This design was run with modified .lib files in place of the original ASAP7 PDK's. Gate delays, capacitances and power were changed (see the excerpt below), so these are not the results of the original ASAP7. The PDK's .lef, .gds and wire RC files are unchanged.

[config.mk]
export PLATFORM = asap7
export DESIGN_NAME = arbitro_memoria_datos
export DESIGN_NICKNAME = d
export VERILOG_FILES = /design/src/rtl/arbitro_memoria_datos.sv
export SDC_FILE = /design/constraint.sdc
export NUM_CORES = 1
export LEC_CHECK = 0
export BC_NLDM_LIB_FILES = /design/modified/asap7sc7p5t_AO_RVT_FF_nldm_211120.lib /design/modified/asap7sc7p5t_INVBUF_RVT_FF_nldm_220122.lib /design/modified/asap7sc7p5t_OA_RVT_FF_nldm_211120.lib /design/modified/asap7sc7p5t_SIMPLE_RVT_FF_nldm_211120.lib /design/modified/asap7sc7p5t_SEQ_RVT_FF_nldm_220123.lib
export BUFFER_PORTS_ARGS = -buffer_cell BUFx2_ASAP7_75t_R
export CAP_MARGIN = 25
export CORE_MARGIN = 2
export CORE_UTILIZATION = 30
export CORNER = BC
export CTS_BUF_LIST = BUFx4_ASAP7_75t_R BUFx8_ASAP7_75t_R
export DETAILED_ROUTE_END_ITERATION = 10
export HOLD_SLACK_MARGIN = 3.0
export PLACE_DENSITY = 0.65
export SETUP_SLACK_MARGIN = 40.0
export SYNTH_ARGS = -nofsm -noshare
export SYNTH_HDL_FRONTEND = slang
export SYNTH_SLANG_ARGS = --single-unit
[constraint.sdc]
# times in ps, capacitances in fF
create_clock -name i_clk -period 280 [get_ports i_clk]
set_input_delay 14 -clock i_clk [delete_from_list [all_inputs] [get_ports i_clk]]
set_output_delay 14 -clock i_clk [all_outputs]
set_load 5 [all_outputs]
[src/rtl/arbitro_memoria_datos.sv]
// Two-port arbiter/sequencer for the BIP data memory: one issue stage feeding the negedge RAM,
// one completion stage returning ack/rdata. Define MEMDAT_ARB_RR_EN for round-robin, else port 0 has priority.
module arbitro_memoria_datos #(
  parameter int RAM_WIDTH  = 16,
  parameter int ADDR_WIDTH = 10
) (
  input  logic                  i_clk,
  input  logic                  i_rst_n,
  input  logic                  i_req0,
  input  logic                  i_req1,
  input  logic                  i_we0,
  input  logic                  i_we1,
  input  logic [ADDR_WIDTH-1:0] i_addr0,
  input  logic [ADDR_WIDTH-1:0] i_addr1,
  input  logic [RAM_WIDTH-1:0]  i_wdata0,
  input  logic [RAM_WIDTH-1:0]  i_wdata1,
  output logic                  o_ack0,
  output logic                  o_ack1,
  output logic [RAM_WIDTH-1:0]  o_rdata0,
  output logic [RAM_WIDTH-1:0]  o_rdata1,
  output logic [ADDR_WIDTH-1:0] o_mem_addr,
  output logic [RAM_WIDTH-1:0]  o_mem_data,
  output logic                  o_mem_we,
  input  logic [RAM_WIDTH-1:0]  i_mem_data,
  output logic                  o_busy
);
  // Handshake: a requester holds req/we/addr/wdata stable until it samples ack = 1. ack is a
  // one-cycle pulse on the edge after issue; an in-flight port is masked, so a req still high
  // on its ack edge is not issued again.

  logic [1:0]            infl_q, infl_d;
  logic                  win_q, win_d;
  logic [1:0]            ack_q, ack_d;
  logic [RAM_WIDTH-1:0]  rdata0_q, rdata0_d;
  logic [RAM_WIDTH-1:0]  rdata1_q, rdata1_d;
  logic [ADDR_WIDTH-1:0] mem_addr_q, mem_addr_d;
  logic [RAM_WIDTH-1:0]  mem_data_q, mem_data_d;
  logic                  mem_we_q, mem_we_d;
  logic [1:0]            elig;
  logic                  sel;
`ifdef MEMDAT_ARB_RR_EN
  logic                  rr_q, rr_d;
`endif

  assign elig = {i_req1, i_req0} & ~infl_q;

  always_comb begin
`ifdef MEMDAT_ARB_RR_EN
    sel  = (elig == 2'b11) ? rr_q : elig[1];
    rr_d = (elig != 2'b00) ? ~sel : rr_q;
`else
    sel  = ~elig[0];
`endif
  end

  always_comb begin
    infl_d     = infl_q;
    win_d      = win_q;
    ack_d      = 2'b00;
    rdata0_d   = rdata0_q;
    rdata1_d   = rdata1_q;
    mem_addr_d = mem_addr_q;
    mem_data_d = mem_data_q;
    mem_we_d   = 1'b0;

    // Completion of the access issued on the previous edge.
    if (infl_q[win_q]) begin
      ack_d[win_q]  = 1'b1;
      infl_d[win_q] = 1'b0;
      if (!mem_we_q) begin
        if (win_q) rdata1_d = i_mem_data;
        else       rdata0_d = i_mem_data;
      end
    end

    if (elig != 2'b00) begin
      mem_addr_d   = sel ? i_addr1  : i_addr0;
      mem_data_d   = sel ? i_wdata1 : i_wdata0;
      mem_we_d     = sel ? i_we1    : i_we0;
      infl_d[sel]  = 1'b1;
      win_d        = sel;
    end
  end

  always_ff @(posedge i_clk or negedge i_rst_n) begin
    if (!i_rst_n) begin
      infl_q     <= 2'b00;
      win_q      <= 1'b0;
      ack_q      <= 2'b00;
      rdata0_q   <= '0;
      rdata1_q   <= '0;
      mem_addr_q <= '0;
      mem_data_q <= '0;
      mem_we_q   <= 1'b0;
`ifdef MEMDAT_ARB_RR_EN
      rr_q       <= 1'b0;
`endif
    end else begin
      infl_q     <= infl_d;
      win_q      <= win_d;
      ack_q      <= ack_d;
      rdata0_q   <= rdata0_d;
      rdata1_q   <= rdata1_d;
      mem_addr_q <= mem_addr_d;
      mem_data_q <= mem_data_d;
      mem_we_q   <= mem_we_d;
`ifdef MEMDAT_ARB_RR_EN
      rr_q       <= rr_d;
`endif
    end
  end

  assign o_ack0     = ack_q[0];
  assign o_ack1     = ack_q[1];
  assign o_rdata0   = rdata0_q;
  assign o_rdata1   = rdata1_q;
  assign o_mem_addr = mem_addr_q;
  assign o_mem_data = mem_data_q;
  assign o_mem_we   = mem_we_q;
  assign o_busy     = |infl_q;

endmodule

[asap7_excerpts/config.mk]
# Some lines of asap7/config.mk
# The design's config.mk overrides what is set with ?=.
export DONT_USE_CELLS          = *x1p*_ASAP7* *xp*_ASAP7*
export DONT_USE_CELLS          += SDF* ICG*
export MIN_ROUTING_LAYER       ?= M2
export MIN_CLK_ROUTING_LAYER   ?= M4
export MAX_ROUTING_LAYER       ?= M7
[asap7_excerpts/tech.lef]
# Some lines of asap7/lef/asap7_tech_1x_201209.lef
LAYER M1
  TYPE ROUTING ;
  DIRECTION VERTICAL ;
  PITCH 0.036 ;
  WIDTH 0.018 ;
END M1
LAYER M2
  TYPE ROUTING ;
  DIRECTION HORIZONTAL ;
  WIDTH 0.018 ;
  PITCH 0.045 0.036 ;
END M2
LAYER M3
  TYPE ROUTING ;
  DIRECTION VERTICAL ;
  PITCH 0.036 ;
  WIDTH 0.018 ;
END M3
LAYER M4
  TYPE ROUTING ;
  DIRECTION HORIZONTAL ;
  PITCH 0.048 ;
  WIDTH 0.024 ;
END M4
LAYER M5
  TYPE ROUTING ;
  DIRECTION VERTICAL ;
  PITCH 0.048 ;
  WIDTH 0.024 ;
END M5
LAYER M6
  TYPE ROUTING ;
  DIRECTION HORIZONTAL ;
  PITCH 0.064 ;
  WIDTH 0.032 ;
END M6
LAYER M7
  TYPE ROUTING ;
  DIRECTION VERTICAL ;
  PITCH 0.064 ;
  WIDTH 0.032 ;
  TYPE ROUTING ;
  DIRECTION VERTICAL ;
END M7
# Some lines of asap7/lef/asap7sc7p5t_28_R_1x_220121a.lef
SITE asap7sc7p5t
  CLASS CORE ;
  SIZE 0.054 BY 0.270 ;
END asap7sc7p5t
[asap7_excerpts/setRC.tcl]
# Some lines of asap7/setRC.tcl
# kohm/um and fF/um, for estimates until the routed wires are extracted.
set_layer_rc -layer M2 -resistance 4.62311E-02 -capacitance 1.84542E-01
set_layer_rc -layer M3 -resistance 3.63251E-02 -capacitance 1.53955E-01
set_layer_rc -layer M4 -resistance 2.03083E-02 -capacitance 1.89434E-01
set_layer_rc -layer M5 -resistance 1.93005E-02 -capacitance 1.71593E-01
set_layer_rc -layer M6 -resistance 1.18619E-02 -capacitance 1.76146E-01
set_layer_rc -layer M7 -resistance 1.25311E-02 -capacitance 1.47030E-01
set_wire_rc -signal -resistance 3.23151E-02 -capacitance 1.73323E-01
set_wire_rc -clock -resistance 5.13971E-02 -capacitance 1.44549E-01
[asap7_excerpts/modified/cells.lib]
/* Modified .lib (not the original ASAP7 values) */
/* An excerpt, not the whole library; the values are the modified ones that the flow read. It holds,
   for a selection of cell families, the type with the most total area after synthesis of run 1.
   Some cells of the worst setup path after layout of run 1 are included. Delay tables are given for
   some arcs of that path, cut to the rows and columns near its slews and loads. Where several
   tables fit an arc's edges, the slowest sets its delay; tables that set no delay on this path are
   left out. The other tables are samples, cut to their first index points. Units and nominal
   conditions, the same in each file, are given once. Other cells, attributes and tables are
   omitted. */
/* /design/modified/asap7sc7p5t_AO_RVT_FF_nldm_211120.lib (modified) */
library (asap7sc7p5t_AO_RVT_FF_nldm_211120) {
  delay_model : table_lookup;
  capacitive_load_unit (1,ff);
  leakage_power_unit : "1pW";
  time_unit : "1ps";
  voltage_unit : "1V";
  input_threshold_pct_fall : 50;
  input_threshold_pct_rise : 50;
  nom_voltage : 0.77;
  output_threshold_pct_fall : 50;
  output_threshold_pct_rise : 50;
  slew_lower_threshold_pct_fall : 10;
  slew_lower_threshold_pct_rise : 10;
  slew_upper_threshold_pct_fall : 90;
  slew_upper_threshold_pct_rise : 90;
  lu_table_template (delay_template_7x7_x1) {
    variable_1 : input_net_transition;
    variable_2 : total_output_net_capacitance;
  }
  power_lut_template (power_template_7x7_x1) {
    variable_1 : input_transition_time;
    variable_2 : total_output_net_capacitance;
  }
  cell (AO21x1_ASAP7_75t_R) {
    area : 0.08748;
    leakage_power () {
      value : 77.0942;
    }
    pin (Y) {
      direction : output;
      function : "(A1 * A2) + (B)";
      timing () {
        related_pin : "B";
        timing_sense : positive_unate;
        timing_type : combinational;
        when : "(!A1 * A2)";
        cell_rise (delay_template_7x7_x1) {
          index_1 ("5, 10, 20");
          index_2 ("0.72, 1.44");
          values ( \
            "19.1346, 23.0837", \
            "21.8888, 25.786", \
            "25.8136, 29.7915" \
          );
        }
      }
      internal_power () {
        related_pin : "B";
        when : "(!A1 * !A2)";
        rise_power (power_template_7x7_x1) {
          index_1 ("5, 10, 20");
          index_2 ("0.72, 1.44");
          values ( \
            "0.0959135, 0.100426", \
            "0.0913081, 0.0950211", \
            "0.0886116, 0.0919773" \
          );
        }
      }
    }
    pin (A1) {
      direction : input;
      capacitance : 0.76261;
    }
    pin (A2) {
      direction : input;
      capacitance : 0.780033;
    }
    pin (B) {
      direction : input;
      capacitance : 0.780389;
    }
  }
}
/* /design/modified/asap7sc7p5t_INVBUF_RVT_FF_nldm_220122.lib (modified) */
library (asap7sc7p5t_INVBUF_RVT_FF_nldm_211120) {
  lu_table_template (delay_template_7x7_x1) {
    variable_1 : input_net_transition;
    variable_2 : total_output_net_capacitance;
  }
  cell (BUFx3_ASAP7_75t_R) {
    area : 0.08748;
    pin (Y) {
      direction : output;
      function : "A";
      timing () {
        related_pin : "A";
        timing_sense : positive_unate;
        timing_type : combinational;
        cell_rise (delay_template_7x7_x1) {
          index_1 ("40, 80");
          index_2 ("1.44, 2.88");
          values ( \
            "33.7508, 36.7636", \
            "41.7774, 44.9927" \
          );
        }
      }
    }
    pin (A) {
      direction : input;
      capacitance : 0.672708;
    }
  }
  cell (BUFx6f_ASAP7_75t_R) {
    area : 0.1458;
    leakage_power () {
      value : 383.567;
    }
    pin (Y) {
      direction : output;
      function : "A";
      timing () {
        related_pin : "A";
        timing_sense : positive_unate;
        timing_type : combinational;
        cell_rise (delay_template_7x7_x1) {
          index_1 ("5, 10, 20");
          index_2 ("5.76, 11.52, 23.04, 46.08");
          values ( \
            "22.4082, 27.5195, 36.9071, 55.1082", \
            "25.1348, 30.2017, 39.5855, 57.7252", \
            "29.5802, 34.669, 44.1097, 62.2864" \
          );
        }
      }
    }
    pin (A) {
      direction : input;
      capacitance : 1.29317;
    }
  }
  cell (INVx1_ASAP7_75t_R) {
    area : 0.04374;
    leakage_power () {
      value : 42.0749;
    }
    pin (Y) {
      direction : output;
      function : "!A";
      timing () {
        related_pin : "A";
        timing_sense : negative_unate;
        timing_type : combinational;
        cell_rise (delay_template_7x7_x1) {
          index_1 ("5, 10");
          index_2 ("0.72, 1.44, 2.88");
          values ( \
            "8.18542, 11.2978, 17.3924", \
            "10.5148, 13.9481, 20.0152" \
          );
        }
      }
    }
    pin (A) {
      direction : input;
      capacitance : 0.799948;
    }
  }
}
/* /design/modified/asap7sc7p5t_OA_RVT_FF_nldm_211120.lib (modified) */
library (asap7sc7p5t_OA_RVT_FF_nldm_211120) {
  lu_table_template (delay_template_7x7_x1) {
    variable_1 : input_net_transition;
    variable_2 : total_output_net_capacitance;
  }
  cell (OA21x2_ASAP7_75t_R) {
    area : 0.10206;
    leakage_power () {
      value : 187.061;
    }
    pin (Y) {
      direction : output;
      function : "(A1 * B) + (A2 * B)";
      timing () {
        related_pin : "A1";
        timing_sense : positive_unate;
        timing_type : combinational;
        cell_rise (delay_template_7x7_x1) {
          index_1 ("5, 10");
          index_2 ("1.44, 2.88, 5.76");
          values ( \
            "27.9308, 32.4499, 40.1909", \
            "30.5406, 35.0609, 42.7958" \
          );
        }
      }
    }
    pin (A1) {
      direction : input;
      capacitance : 0.853333;
    }
    pin (A2) {
      direction : input;
      capacitance : 0.894916;
    }
    pin (B) {
      direction : input;
      capacitance : 0.878123;
    }
  }
}
/* /design/modified/asap7sc7p5t_SIMPLE_RVT_FF_nldm_211120.lib (modified) */
library (asap7sc7p5t_SIMPLE_RVT_FF_nldm_250407) {
  lu_table_template (delay_template_7x7) {
    variable_1 : input_net_transition;
    variable_2 : total_output_net_capacitance;
  }
  power_lut_template (power_template_7x7) {
    variable_1 : input_transition_time;
    variable_2 : total_output_net_capacitance;
  }
  cell (AND3x1_ASAP7_75t_R) {
    area : 0.08748;
    cell_leakage_power : 122.516;
    leakage_power () {
      value : 122.516;
    }
    pin (Y) {
      direction : output;
      function : "(A * B * C)";
      timing () {
        related_pin : "A";
        timing_sense : positive_unate;
        timing_type : combinational;
        cell_rise (delay_template_7x7) {
          index_1 ("20, 40");
          index_2 ("0.72, 1.44");
          values ( \
            "22.4267, 25.3704", \
            "26.2836, 29.2568" \
          );
        }
      }
      internal_power () {
        related_pin : "C";
        rise_power (power_template_7x7) {
          index_1 ("5, 10");
          index_2 ("0.72, 1.44");
          values ( \
            "0.325912, 0.334763", \
            "0.316302, 0.325058" \
          );
        }
      }
    }
    pin (A) {
      direction : input;
      capacitance : 0.855852;
    }
    pin (B) {
      direction : input;
      capacitance : 0.802306;
    }
    pin (C) {
      direction : input;
      capacitance : 0.845496;
    }
  }
  cell (NAND2x1_ASAP7_75t_R) {
    area : 0.08748;
    cell_leakage_power : 132.901;
    leakage_power () {
      value : 132.901;
    }
    pin (Y) {
      direction : output;
      function : "(!A) + (!B)";
      timing () {
        related_pin : "A";
        timing_sense : negative_unate;
        timing_type : combinational;
        cell_rise (delay_template_7x7) {
          index_1 ("5, 10");
          index_2 ("0.72, 1.44, 2.88");
          values ( \
            "13.7262, 17.2702, 24.1593", \
            "16.6273, 20.1925, 27.1284" \
          );
        }
      }
    }
    pin (A) {
      direction : input;
      capacitance : 1.10056;
    }
    pin (B) {
      direction : input;
      capacitance : 1.10216;
    }
  }
  cell (NOR2x1_ASAP7_75t_R) {
    area : 0.08748;
    cell_leakage_power : 63.7633;
    leakage_power () {
      value : 63.7633;
    }
    pin (Y) {
      direction : output;
      function : "(!A * !B)";
      timing () {
        related_pin : "A";
        timing_sense : negative_unate;
        timing_type : combinational;
        cell_rise (delay_template_7x7) {
          index_1 ("5, 10, 20");
          index_2 ("0.72, 1.44");
          values ( \
            "10.0907, 12.9001", \
            "11.9032, 14.8023", \
            "14.2383, 17.6948" \
          );
        }
      }
    }
    pin (A) {
      direction : input;
      capacitance : 1.42717;
    }
    pin (B) {
      direction : input;
      capacitance : 1.44649;
    }
  }
  cell (OR3x2_ASAP7_75t_R) {
    area : 0.10206;
    cell_leakage_power : 168.049;
    leakage_power () {
      value : 168.049;
    }
    pin (Y) {
      direction : output;
      function : "(A) + (B) + (C)";
      timing () {
        related_pin : "A";
        timing_sense : positive_unate;
        timing_type : combinational;
        cell_rise (delay_template_7x7) {
          index_1 ("5, 10");
          index_2 ("1.44, 2.88, 5.76");
          values ( \
            "11.8025, 14.0802, 18.1895", \
            "13.369, 15.6444, 19.763" \
          );
        }
      }
    }
    pin (A) {
      direction : input;
      capacitance : 0.890217;
    }
    pin (B) {
      direction : input;
      capacitance : 0.833862;
    }
    pin (C) {
      direction : input;
      capacitance : 0.875035;
    }
  }
  cell (TIEHIx1_ASAP7_75t_R) {
    area : 0.04374;
    cell_leakage_power : 1.51348;
    leakage_power () {
      value : 1.51348;
    }
    pin (H) {
      direction : output;
      function : "1";
    }
  }
}
/* /design/modified/asap7sc7p5t_SEQ_RVT_FF_nldm_220123.lib (modified) */
library (asap7sc7p5t_SEQ_RVT_FF_nldm_220123) {
  lu_table_template (delay_template_7x7) {
    variable_1 : input_net_transition;
    variable_2 : total_output_net_capacitance;
  }
  power_lut_template (passive_power_template_7x1) {
    variable_1 : input_transition_time;
  }
  cell (DFFASRHQNx1_ASAP7_75t_R) {
    area : 0.37908;
    leakage_power () {
      value : 293.633;
    }
    pin (QN) {
      direction : output;
      function : "IQN";
      timing () {
        related_pin : "CLK";
        timing_sense : non_unate;
        timing_type : rising_edge;
        cell_rise (delay_template_7x7) {
          index_1 ("20, 40");
          index_2 ("1.44, 2.88, 5.76");
          values ( \
            "55.8865, 63.1764, 75.2751", \
            "60.7949, 68.0867, 80.1846" \
          );
        }
      }
    }
    pin (CLK) {
      direction : input;
      capacitance : 0.649066;
      internal_power () {
        when : "(!D * !RESETN * !SETN * !QN)";
        rise_power (passive_power_template_7x1) {
          index_1 ("5, 10, 20");
          values ( \
            "0.183975, 0.181313, 0.178735" \
          );
        }
      }
    }
    pin (D) {
      direction : input;
      capacitance : 0.804223;
    }
    pin (RESETN) {
      direction : input;
      capacitance : 1.03575;
    }
    pin (SETN) {
      direction : input;
      capacitance : 1.50215;
    }
    ff (IQN,IQNN) {
      clear : "!SETN";
      clocked_on : "CLK";
      next_state : "!D";
      preset : "!RESETN";
    }
  }
}
# results with the modified .lib
# Word-level counts from Yosys, hierarchy flattened
# Cells that the tools add are included.
dict set report totals {
  ff_bits 64
  latch_bits 0
  mem_bits_rw 0
  mem_bits_ro 0
  inputBits 74
  out_inout_bits 62
  wordCells 39
  n_memories 0
}
dict set report classes {
  n_addsub 0
  n_mul 0
  n_div 0
  n_lt_le_gt_ge 4
  n_eq_ne 0
  n_shift 0
  mux 13
  bitwise 8
  reduce_logical 6
}
# operator count
set ops {}
lappend ops {{16-bit 2-to-1 mux} 1}
lappend ops {{10-bit 2-to-1 mux} 1}
lappend ops {{1-bit 2-to-1 mux} 6}
lappend ops {{2-bit 2-to-1 mux} 3}
lappend ops {{3-bit AND reduction} 2}
lappend ops {{2-bit AND} 2}
lappend ops {{1-bit by 2-bit < comparator with 1-bit output (second input constant)} 2}
lappend ops {{2-bit inverter} 2}
lappend ops {{1-bit inverter} 3}
lappend ops {{1-bit demux with 1-bit select} 2}
lappend ops {{1-bit >= comparator (second input constant)} 2}
lappend ops {{1-bit logical AND} 2}
lappend ops {{2-bit OR} 1}
lappend ops {{2-bit nonzero test} 1}
lappend ops {{2-bit OR reduction} 1}

# Depth between registers and ports, before layout
# Gate-level depths: netlist of run 1.
dict set report depth {
  word_depth 9
  ltp_mapped 6
  depth_no_buf 3
}

# Least setup slack after synthesis of run 1
# No wires, ideal clock.
dict set report synth_path {
  path_type {flip-flop to flip-flop}
  from {register infl_q[0]}
  to {register mem_addr_q[1] (netlist: o_mem_addr[1])}
  setup_ps 19.0
  arrival_ps 234.7
  required_time_ps 261.0
  setup_slack_ps 26.3
  path_stages_with_launch 7
  n_path_buf 3
  period_less_slack_ps 253.7
  path_cell_list {DFFASRHQNx1 -> BUFx3 -> NAND2x1 -> BUFx6f -> BUFx6f -> AO21x1 -> AO21x2}
}
dict set report synth_between {
  elab_chain_cells 3
  elab_cells_between_ends 4
  cone_classes {mux: 1; bitwise: 2; reduce/logical: 1}
}
# element line
set synth_lines {}
lappend synth_lines {{start: declaration} 31} ;# logic [1:0] infl_q, infl_d;
lappend synth_lines {{start signal: assignment} 99} ;# infl_q <= infl_d;
lappend synth_lines {{2-bit inverter *} 45} ;# assign elig = {i_req1, i_req0} & ~infl_q;
lappend synth_lines {{2-bit AND *} 45}
lappend synth_lines {{10-bit 2-to-1 mux / 2-bit nonzero test (equally long branches)} {77, 76}}
lappend synth_lines {{end signal: assignment} 104} ;# mem_addr_q <= mem_addr_d;
lappend synth_lines {{end: declaration} 36} ;# logic [ADDR_WIDTH-1:0] mem_addr_q, mem_addr_d;
# Mark *: on every way between the ends. The rest lies on a longest branch, timed or not.
# A chain may end at the register's enable or synchronous reset.

# Final worst setup path of run 1
dict set report layout_path {
  from {register infl_q[0]}
  to {register mem_data_q[8] (netlist: o_mem_data[8])}
}
dict set report layout_between {
  elab_chain_cells 3
  elab_cells_between_ends 4
  cone_classes {mux: 1; bitwise: 2; reduce/logical: 1}
}
# element line
set layout_lines {}
lappend layout_lines {{2-bit inverter *} 45}
lappend layout_lines {{2-bit AND *} 45}
lappend layout_lines {{16-bit 2-to-1 mux / 2-bit nonzero test (equally long branches)} {78, 76}}
lappend layout_lines {{end signal: assignment} 105} ;# mem_data_q <= mem_data_d;
lappend layout_lines {{end: declaration} 37} ;# logic [RAM_WIDTH-1:0] mem_data_q, mem_data_d;
# Marks and branches as above.

# Cells and area after synthesis of run 1, for the excerpt's cell types
# cell count area_um2
set synth_cell_usage {}
lappend synth_cell_usage {DFFASRHQNx1 64 24.261}
lappend synth_cell_usage {AO21x1 60 5.249}
lappend synth_cell_usage {AND3x1 41 3.587}
lappend synth_cell_usage {INVx1 66 2.887}
lappend synth_cell_usage {NOR2x1 26 2.274}
lappend synth_cell_usage {BUFx6f 7 1.021}
lappend synth_cell_usage {BUFx3 6 0.525}
lappend synth_cell_usage {OA21x2 2 0.204}
lappend synth_cell_usage {NAND2x1 2 0.175}
lappend synth_cell_usage {OR3x2 1 0.102}
lappend synth_cell_usage {TIEHIx1 1 0.044}
lappend synth_cell_usage {{other types (12)} 63 6.794}
lappend synth_cell_usage {{all cells} 339 47.123}

# Slew, load and delay along the final worst setup path of run 1
# Extracted parasitics: loads include the wires, and delays are computed at the effective capacitance, not at the whole load.
dict set report layout_path_start {
  path_type {flip-flop to flip-flop}
  launch_clock_arrival_ps 86.3
}
# cell pins edges wire_delay_in_ps input_slew_ps load_cap_fF arc_delay_ps out_arrival_ps
set layout_path_arcs {}
lappend layout_path_arcs {DFFASRHQNx1 {CLK -> QN} {rise -> rise} 0.0 31.2 3.74 69.4 155.7}
lappend layout_path_arcs {BUFx3 {A -> Y} {rise -> rise} 0.1 41.4 1.39 33.9 189.8}
lappend layout_path_arcs {BUFx6f {A -> Y} {rise -> rise} 0.1 12.7 5.80 26.2 216.1}
lappend layout_path_arcs {BUFx6f {A -> Y} {rise -> rise} 0.2 16.1 11.61 31.0 247.3}
lappend layout_path_arcs {AND3x1 {A -> Y} {rise -> rise} 4.6 31.5 0.82 25.0 276.9}
lappend layout_path_arcs {AO21x1 {B -> Y} {rise -> rise} 0.1 12.2 1.16 25.1 302.1}
lappend layout_path_arcs {AO21x2 {A2 -> Y} {rise -> rise} 0.1 19.7 0.89 33.6 335.8}
dict set report layout_path_end {
  arrival_ps 335.9
  required_time_ps 349.8
  setup_slack_ps 13.9
}

# results with the modified .lib
==> results by group, run 1 <==
Outcome
  – Outcome: completed

Timing
  – Layout Skew: 5.23 ps
  – Final setup vio count: 0
  – Period minus WS final: 266 ps
  – Hold_ws: 6.92 ps
  – Final Max Tran Viols: 0
  – Fmax: 3.76 GHz
  – Worst slew pin tran: 163 ps
  – Setup TNS: 0 ps
  – Final Hold Fails: 0
  – Unrepaired setup endpoints after global routing: true
  – Setup WS post-layout: 13.9 ps
  – Slew headroom: 49.2%
  – Period utilization: 95.0%

Power and ir drop
  – Power Total: 1.88 mW
  – Pleak: 51.9 nW
  – Comb pwr share: 65.7%
  – Sw Share: 58.2%
  – Internal power: 0.785 mW
  – Reg power frac: 22.8%
  – Power Dens Cells: 25500 mW/mm^2
  – Peak VDD IR: 5010 uV
  – NetSw: 1.09 mW
  – Clk pwr share: 11.5%

Place
  – Final GP Congestion: 0.544
  – DP Area: 61.2 sq um
  – Dpl cells: 618
  – Pre-CTS setup slack: -0.191 ps
  – Hpwl dp: 1.01 mm
  – Number of port buffers: 135

Final layout
  – N_diodes: 0
  – Reg area: 24.3 sq um
  – Final Cell Area: 73.6 sq um
  – Fillers: 737
  – Multi-input logic area: 17.0 sq um
  – Fin util: 48.6%
  – Final std cells w/o fill: 763
  – Synthesis-to-layout area growth: 56.2%
  – Final-stage net count: 742
  – Proportion of layout cells with a drive suffix above 1: 49.8%

Clock network
  – CTS root buf: BUFx4
  – H-tree Lvls: 3
  – Max clock buf depth: 2
  – TritonCTS Buffers: 9
  – CTS tree: done
  – Worst-path clk slew: 31 ps
  – Worst skew pair latency: 88 ps
  – CTS sink cnt: 64

Critical path
  – Largest delay share family, worst path: buffers and inverters
  – Crit-path slowest cell: DFFASRHQNx1
  – Startpoint Class: flop
  – Cell mode on critical path: BUFx6f
  – CP max FO: 11
  – CP Data Required Time: 350 ps
  – WS Path Type: flop to flop
  – Critical path, cell by cell: BUFx3 > BUFx6f > BUFx6f > AND3x1 > AO21x1 > AO21x2
  – WP buf/inv: 3
  – CP peak stage delay: 69 ps
  – CP Capture Type: flop
  – CP Data Arrival Time: 336 ps

Routing
  – DR iter-0 viols: 86
  – Vias per Instance: 5.91
  – Routed Antenna Nets: 0
  – DR pass1 iterations: 3
  – Drt drc: 0
  – Vias: 4512
  – Wire per inst: 1.93 um
  – M3 wire length: 717 um
  – Final wirelength: 1.47 mm
  – M2 Routed Length: 501 um
  – M4 wire length: 138 um

Global routing
  – Global route total overflow: 0
  – Vias in the first global route: 4296
  – Total track usage: 6.38%
  – First-pass GRT wire length: 2.25 mm
  – Pin count of the biggest net entering global routing: 24

Synth
  – Synthesized instance count: 339
  – Yosys top cell by area: DFFASRHQNx1
  – Yosys top cell area share: 51.5%
  – Most numerous cell in the Yosys netlist: INVx1
  – Ys Warns: 1
  – Synth top cells by count: 66 x INVx1, 64 x DFFASRHQNx1, 60 x AO21x1
  – Ys flop type: DFFASRHQNx1
  – Number of synthesized register bits: 64
  – Post-synthesis cell area: 47.1 sq um
  – Leading post-synthesis cells by cell area: DFFASRHQNx1 51%, AO21x1 11%, AND3x1 7.6%
  – Seq/Total Area, Yosys: 51.5%
  – Synth Area per Inst: 0.139 sq um
  – Post-synth cell types: 23
  – Synth async-reset ratio: 100%

Floorplan
  – Initial Util: 31.1%
  – Core area: 152 sq um
  – Io pins: 136
  – Row count: 45
  – Height of the die: 16.5 um
  – Chip Width: 16.5 um
  – Die area: 273 sq um

Flow run
  – Max-Cap Viols: 0

Hold path
  – Hold Path Class: input pin to flop
## final timing paths
check | slack [ps] | depth (start not counted) | end | from
min in group asynchronous | 25 | 5 | o_rdata0[0] | i_rst_n
setup / recovery | 14 | 6 | o_mem_data[8] | infl_q[0]
hold / removal | 7 | 4 | o_mem_data[15] | i_wdata1[15]
hold reg to reg | 60 | 1 | o_rdata0[12] | o_rdata0[12]
setup reg to reg | 14 | 6 | o_mem_data[8] | infl_q[0]
max in group asynchronous | 183 | 5 | o_rdata0[10] | i_rst_n
## cell usage in the layout (no fill, tap or decap)
master,count
NAND2x2,3
AO22x2,1
AOI21x1,2
BUFx4f,5
INVx4,3
AND4x1,16
OR3x2,2
BUFx3,20
AO32x1,1
DFFASRHQNx1,64
BUFx12f,1
AND3x1,41
AND2x2,2
INVx1,64
AO21x1,60
BUFx2,237
INVx2,2
OAI21x1,1
NOR2x2,2
AO21x2,24
TIEHIx1,64
BUFx6f,18
NOR2x1,25
INVx3,3
OA21x2,2
BUFx4,10
## final cells by class
cell class | count | area share, %
tie cells | 64 | 3.80
repair buffers | 281 | 30.6
inverters | 66 | 4.00
flip-flops and latches | 64 | 33.0
clock buffers | 10 | 1.39
multi-input cells | 182 | 23.1
clock inverters | 6 | 0.614
well taps | 90 | 3.56
## metal layers
layer | part of all wire, % | up-vias | GRT usage (%)
M1 | - | 1690 | -
M2 | 34 | 2366 | 12.1
M3 | 49 | 342 | 13.2
M4 | 9.4 | 112 | 2.20
M5 | 7.7 | 2 | 3.70
M6 | 0 | 0 | 0
M7 | 0 | - | 0
## power groups by stage
stage	registers [mW]	clock network (mW)	logic [mW]
after floorplan	0.420	0	0.921
after global placement	0.443	0	1.09
after detailed placement	0.446	0	1.10
after CTS	0.430	0.222	1.19
after global routing	0.437	0.233	1.29
final	0.428	0.216	1.23
## timing repair
item                                    in CTS  in global routing
pin swaps                                    3                 17
endpoints found under the hold margin       85                  6
endpoints found under the setup margin      61                 59
gates resized for setup                     15                 21
gates cloned                                 2                  3
setup buffers                               14                  5
hold buffers                                99                  6
## worst reg2reg max path: stages (launching register included)
cell	delay, ps
DFFASRHQNx1	69
BUFx3	34
BUFx6f	26
BUFx6f	31
AND3x1	30
AO21x1	25
AO21x2	34
## cells by family (layout without fill, tap and decap cells)
family                 after synthesis  in the layout  synth area share, %
buffers and inverters               93            363                 12.9
AO/OA/AOI/OAI                       91             91                 18.1
AND/OR/NAND/NOR                     90             91                 17.5
flip-flops                          64             64                 51.5
other                                1             64               0.0928
## flip-flops by register name (all words and copies together), names as in the netlist
name	count
win_q	1
o_mem_addr	10
o_rdata0	16
o_mem_data	16
ack_q	2
infl_q	2
o_rdata1	16
o_mem_we	1
Note: power is estimated with default switching activity, not from simulation.
==> run 2, diff against run 1 <==
--- a/config.mk
+++ b/config.mk
@@ -8,6 +8,7 @@
 export BC_NLDM_LIB_FILES = /design/modified/asap7sc7p5t_AO_RVT_FF_nldm_211120.lib /design/modified/asap7sc7p5t_INVBUF_RVT_FF_nldm_220122.lib /design/modified/asap7sc7p5t_OA_RVT_FF_nldm_211120.lib /design/modified/asap7sc7p5t_SIMPLE_RVT_FF_nldm_211120.lib /design/modified/asap7sc7p5t_SEQ_RVT_FF_nldm_220123.lib
 export BUFFER_PORTS_ARGS = -buffer_cell BUFx2_ASAP7_75t_R
 export CAP_MARGIN = 25
+export CORE_ASPECT_RATIO = 0.9
 export CORE_MARGIN = 2
 export CORE_UTILIZATION = 30
 export CORNER = BC
@@ -15,7 +16,6 @@
 export DETAILED_ROUTE_END_ITERATION = 10
 export HOLD_SLACK_MARGIN = 3.0
 export PLACE_DENSITY = 0.65
-export SETUP_SLACK_MARGIN = 40.0
 export SYNTH_ARGS = -nofsm -noshare
 export SYNTH_HDL_FRONTEND = slang
 export SYNTH_SLANG_ARGS = --single-unit
# results with the modified .lib
==> results by group, run 2 (synthesis gave the netlist of run 1 again) <==
Timing
  – Slew headroom: 62.9%
  – Worst slew pin tran: 119 ps
  – Period minus WS final: 269 ps
  – Setup WS post-layout: 11.4 ps
  – Hold_ws: 7.16 ps
  – Final Hold Fails: 0
  – Fmax: 3.72 GHz
  – Period utilization: 95.9%
  – Final setup vio count: 0
  – Final Max Tran Viols: 0
  – Unrepaired setup endpoints after global routing: false
  – Layout Skew: 5.16 ps
  – Setup TNS: 0 ps

Final layout
  – Reg area: 24.3 sq um
  – Most frequent cells in the layout: 236 x BUFx2, 66 x INVx1, 64 x DFFASRHQNx1, 64 x TIEHIx1, 60 x AO21x1
  – Multi-input logic area: 16.9 sq um
  – Synthesis-to-layout area growth: 49.2%
  – N_diodes: 0
  – Final-stage net count: 718
  – Most common cell after layout, fill and taps aside: BUFx2
  – Proportion of layout cells with a drive suffix above 1: 47.4%
  – Final std cells w/o fill: 734
  – Fillers: 807

Clock network
  – Worst skew pair latency: 87 ps
  – Max clock buf depth: 2
  – H-tree Lvls: 3
  – CTS root buf: BUFx4
  – Worst-path clk slew: 32 ps
  – TritonCTS Buffers: 9
  – CTS tree: done
  – CTS sink cnt: 64

Place
  – Final GP Congestion: 0.548
  – Number of port buffers: 135
  – Hpwl dp: 1.03 mm
  – Pre-CTS setup slack: 15.3 ps
  – Dpl cells: 612

Global routing
  – Total track usage: 6.21%
  – First-pass GRT wire length: 2.18 mm
  – Global route total overflow: 0
  – Vias in the first global route: 4213
  – Pin count of the biggest net entering global routing: 33

Routing
  – Vias: 4329
  – Final wirelength: 1.41 mm
  – Routed Antenna Nets: 0
  – Vias per Instance: 5.90
  – DR pass1 iterations: 2
  – Drt drc: 0
  – DR iter-0 viols: 69
  – Wire per inst: 1.93 um

Critical path
  – WS Path Type: flop to primary output
  – Startpoint Class: flop
  – CP Capture Type: primary output
  – CP Data Required Time: 266 ps
  – CP max FO: 3
  – CP Data Arrival Time: 255 ps

Floorplan
  – Core area: 152 sq um
  – Row count: 43
  – Io pins: 136
  – Die area: 273 sq um
  – Height of the die: 15.9 um
  – Initial Util: 30.9%
  – Chip Width: 17.2 um

Power and ir drop
  – Peak VDD IR: 6520 uV
  – Power Dens Cells: 25200 mW/mm^2
  – Power Total: 1.77 mW
  – Pleak: 47.1 nW

Flow run
  – Max-Cap Viols: 0

Outcome
  – Outcome: completed

Hold path
  – Hold Path Class: input pin to flop
[run 2: cell types whose count changed in the layout (fill, tap and decap cells not counted), moves of 2 or more]
cell and delta:
BUFx3 -7, INVx4 -3, INVx1 +2, BUFx4f -4, BUFx6f -10
[run 2: final cells by class]
type                    instances  area share [%]
multi-input cells             181            24.0
clock buffers                  10            1.45
inverters                      66            4.11
repair buffers                258            27.9
clock inverters                 5           0.498
tie cells                      64            3.98
flip-flops and latches         64            34.5
well taps                      86            3.57
[run 2: layer usage]
layer	global-route usage, %	vias up	wire [um]	part of all wire [%]
M6	0	0	0	0
M5	3.70	0	143	10
M2	11.9	2275	477	34
M1	-	1639	-	-
M7	0	-	0	0
M4	2.50	111	138	9.8
M3	12.4	304	654	46
[run 2: power breakdown]
| group | internal (mW) | switching (mW) |
|---|---|---|
| Sequential | 0.318 | 0.111 |
| Clock | 0.0557 | 0.150 |
| Combinational | 0.355 | 0.781 |
| Total | 0.729 | 1.04 |
[run 2: timing repair]
| action | in CTS | in global routing |
|---|---|---|
| endpoints found under the setup margin | 1 | 22 |
| setup buffers | 3 | 1 |
| pin swaps | 0 | 1 |
| hold buffers | 100 | 3 |
| hold endpoints to repair | 125 | 3 |
| resized for setup | 1 | 6 |
[run 2: per-stage QoR]
stage	area [sq um]	util (%)
3_5_place_dp	60.8	39.9
4_1_cts	69.8	45.8
2_1_floorplan	49.9	-
6_report	70.3	46.2
3_3_place_gp	60.8	39.9
5_1_grt	70.3	46.2
[run 2: path summary, 6_finish.rpt]
| check | start | to | slack (ps) | depth (start not counted) |
|---|---|---|---|---|
| hold reg to reg | o_rdata0[10] | o_rdata0[10] | 59 | 1 |
| setup reg to reg | infl_q[0] | o_mem_data[13] | 12 | 5 |
| min in group asynchronous | i_rst_n | o_mem_data[4] | 16 | 5 |
| hold / removal | i_addr1[6] | o_mem_addr[6] | 7 | 4 |
| setup / recovery | infl_q[1] | o_busy | 11 | 3 |
| max in group asynchronous | i_rst_n | o_rdata1[0] | 170 | 6 |
[run 2: worst max-delay path, stage by stage (launching register included)]
cell	delay [ps]
DFFASRHQNx1	74
BUFx3	43
NAND2x2	15
BUFx3	35
==> run 3, diff against run 2 <==
--- a/config.mk
+++ b/config.mk
@@ -5,6 +5,7 @@
 export SDC_FILE = /design/constraint.sdc
 export NUM_CORES = 1
 export LEC_CHECK = 0
+export ABC_AREA = 1
 export BC_NLDM_LIB_FILES = /design/modified/asap7sc7p5t_AO_RVT_FF_nldm_211120.lib /design/modified/asap7sc7p5t_INVBUF_RVT_FF_nldm_220122.lib /design/modified/asap7sc7p5t_OA_RVT_FF_nldm_211120.lib /design/modified/asap7sc7p5t_SIMPLE_RVT_FF_nldm_211120.lib /design/modified/asap7sc7p5t_SEQ_RVT_FF_nldm_220123.lib
 export BUFFER_PORTS_ARGS = -buffer_cell BUFx2_ASAP7_75t_R
 export CAP_MARGIN = 25
@@ -15,7 +16,7 @@
 export CTS_BUF_LIST = BUFx4_ASAP7_75t_R BUFx8_ASAP7_75t_R
 export DETAILED_ROUTE_END_ITERATION = 10
 export HOLD_SLACK_MARGIN = 3.0
-export PLACE_DENSITY = 0.65
+export PLACE_DENSITY = 0.64
 export SYNTH_ARGS = -nofsm -noshare
 export SYNTH_HDL_FRONTEND = slang
 export SYNTH_SLANG_ARGS = --single-unit
# results with the modified .lib
==> results by group, run 3 <==
Routing
  – M3 wire length: 670 um
  – Top sig layer: M5
  – DR pass1 iterations: 3
  – Final wirelength: 1.54 mm
  – Vias per Instance: 5.56
  – DR iter-0 viols: 63
  – M2 Routed Length: 582 um
  – M4 wire length: 225 um
  – Vias: 4737
  – Drt drc: 0
  – Wire per inst: 1.80 um
  – Routed Antenna Nets: 0

Timing
  – Slew headroom: 50.6%
  – Unrepaired setup endpoints after global routing: false
  – Worst slew pin tran: 158 ps
  – Period minus WS final: 273 ps
  – Setup TNS: 0 ps
  – Layout Skew: 6.05 ps
  – Period utilization: 97.4%
  – Fmax: 3.67 GHz
  – Final setup vio count: 0
  – Final Hold Fails: 0
  – Final Max Tran Viols: 0

Critical path
  – Worst reg2reg path depth: 5
  – CP max FO: 23
  – CP Data Arrival Time: 344 ps
  – Worst r2r src: infl_q[0]
  – CP Capture Type: flop
  – WS Path Type: flop to flop
  – Worst r2r dst: o_mem_we
  – Startpoint Class: flop
  – CP Data Required Time: 351 ps
  – Reg2reg setup slack: 7 ps

Clock network
  – Worst-path clk slew: 34 ps
  – CTS sink cnt: 64
  – TritonCTS Buffers: 9
  – CTS root buf: BUFx4
  – Worst skew pair latency: 89 ps
  – H-tree Lvls: 3
  – Max clock buf depth: 2
  – CTS tree: done

Synth
  – Synthesized instance count: 411
  – Synth top cells by count: 78 x INVx1, 69 x AND3x1, 64 x DFFASRHQNx1
  – Ys Warns: 1
  – Number of synthesized register bits: 64
  – Adder-Cell Fraction of Synth Area: 0%
  – Synth async-reset ratio: 100%
  – Post-synth cell types: 23
  – Leading post-synthesis cells by cell area: DFFASRHQNx1 45%, AND3x1 11%, OR2x2 8.7%
  – Simple-Gate Fraction of Synth Area: 41.4%
  – Compound-Gate Fraction of Synth Area: 0.681%
  – Yosys top cell by area: DFFASRHQNx1
  – Yosys top cell area share: 45.3%
  – Main combinational cell family by area after synthesis: simple AND/OR/NAND/NOR gates
  – Seq/Total Area, Yosys: 45.3%
  – Synth Area per Inst: 0.130 sq um
  – Ys flop type: DFFASRHQNx1
  – XOR/XNOR share of the synthesized area: 0%
  – Most numerous cell in the Yosys netlist: INVx1
  – Post-synthesis cell area: 53.5 sq um

Final layout
  – N_diodes: 0
  – Proportion of layout cells with a drive suffix above 1: 53.9%
  – Final std cells w/o fill: 852
  – Most common cell after layout, fill and taps aside: BUFx2
  – Synthesis-to-layout area growth: 48.4%
  – Most frequent cells in the layout: 280 x BUFx2, 78 x INVx1, 69 x AND3x1
  – Final-stage net count: 829

Floorplan
  – Io pins: 136
  – Core area: 174 sq um
  – Row count: 46
  – Height of the die: 16.7 um
  – Initial Util: 30.8%
  – Chip Width: 18.1 um
  – Die area: 301 sq um

Power and ir drop
  – Clk pwr share: 11.0%
  – Internal power: 0.799 mW
  – Power Dens Cells: 24900 mW/mm^2
  – Peak VDD IR: 5530 uV
  – Comb pwr share: 68.4%
  – NetSw: 1.18 mW
  – Reg power frac: 20.6%
  – Pleak: 68.5 nW
  – Sw Share: 59.5%
  – Power Total: 1.97 mW

Hold path
  – Hold Path Class: input pin to flop
  – Min-Delay Endpoint: o_rdata0[4]
  – Hold Path Depth: 6
  – Hold Startpoint: i_mem_data[4]

Global routing
  – Pin count of the biggest net entering global routing: 33
  – Total track usage: 6.11%
  – Vias in the first global route: 4511
  – First-pass GRT wire length: 2.34 mm
  – Global route total overflow: 0

Place
  – Hpwl dp: 1.08 mm
  – Number of port buffers: 135
  – Dpl cells: 688
  – Final GP Congestion: 0.557

Flow run
  – Max-Cap Viols: 0

Outcome
  – Outcome: completed
[run 3: cell count changes after synthesis, sizes merged, moves of 2 or more]
cell   change
AOI21      -2
INV       +16
OR3       +25
AO21      -81
AND2      +18
AND3      +30
OR2       +53
AND4      -16
NOR2      +38
BUF        -4
[run 3: worst max-delay path: stages, from the launching register on]
cell and delay [ps]:
DFFASRHQNx1 85, NAND2x2 45, BUFx12f 42, AND2x2 23
AO21x1 25, BUFx2 26
[run 3: metal layers]
layer  GRT usage (%)  vias to the layer above
M5              1.71                        0
M7                 0                        -
M6                 0                        0
M2              13.2                     2493
M3              11.1                      320
M4              4.08                       69
M1                 -                     1855
[run 3: per-stage QoR]
stage | area, sq um | hold WS (ps) | setup WS, ps | utilization [%]
floorplan | 56.3 | -7.13 | 34.5 | -
finish | 79.4 | 11.5 | 7.19 | 45.7
global placement | 67.0 | 38.6 | 42.8 | 38.5
global route | 79.4 | 7.03 | 2.05 | 45.7
CTS | 78.9 | -4.79 | 6.73 | 45.4
detailed placement | 67.0 | 40.5 | 38.5 | 38.5
[run 3: logic make-up after synthesis]
| family | Yosys count |
|---|---|
| and+or+nand+nor | 237 |
| buffers and inverters | 105 |
| DFF | 64 |
| AOI/OAI and AO/OA | 4 |
| other | 1 |
[run 3: power groups by stage]
stage / Sequential [mW] / Combinational (mW) / Clock [mW]
floorplan: 0.400 / 1.10 / 0
global placement: 0.415 / 1.28 / 0
detailed placement: 0.418 / 1.29 / 0
CTS: 0.407 / 1.36 / 0.221
global route: 0.414 / 1.42 / 0.234
finish: 0.406 / 1.35 / 0.217
[run 3: timing repair]
action | 4_1_cts | 5_1_grt
hold endpoints to repair | 84 | 5
setup buffers | 1 | 0
hold buffers | 142 | 5
setup endpoints to repair | 1 | 7
gates resized for setup | 0 | 4
[run 3: worst max-delay path by stage]
stage	start	endpoint	cells after the start
2_1_floorplan	win_q	o_rdata1[0]	6
3_3_place_gp	infl_q[1]	o_mem_data[3]	4
3_5_place_dp	infl_q[1]	o_mem_data[8]	4
4_1_cts	infl_q[0]	o_busy	2
5_1_grt	o_mem_we	o_mem_we	3
6_report	infl_q[0]	o_mem_we	5
[run 3: cell type report]
class                   count  area [sq um]
inverters                  82          3.67
well taps                  92          2.68
tie cells                  64          2.80
clock inverters             6         0.452
clock buffers              10          1.02
flip-flops and latches     64          24.3
multi-input cells         241          22.5
fillers                   834          94.3
repair buffers            293          22.0
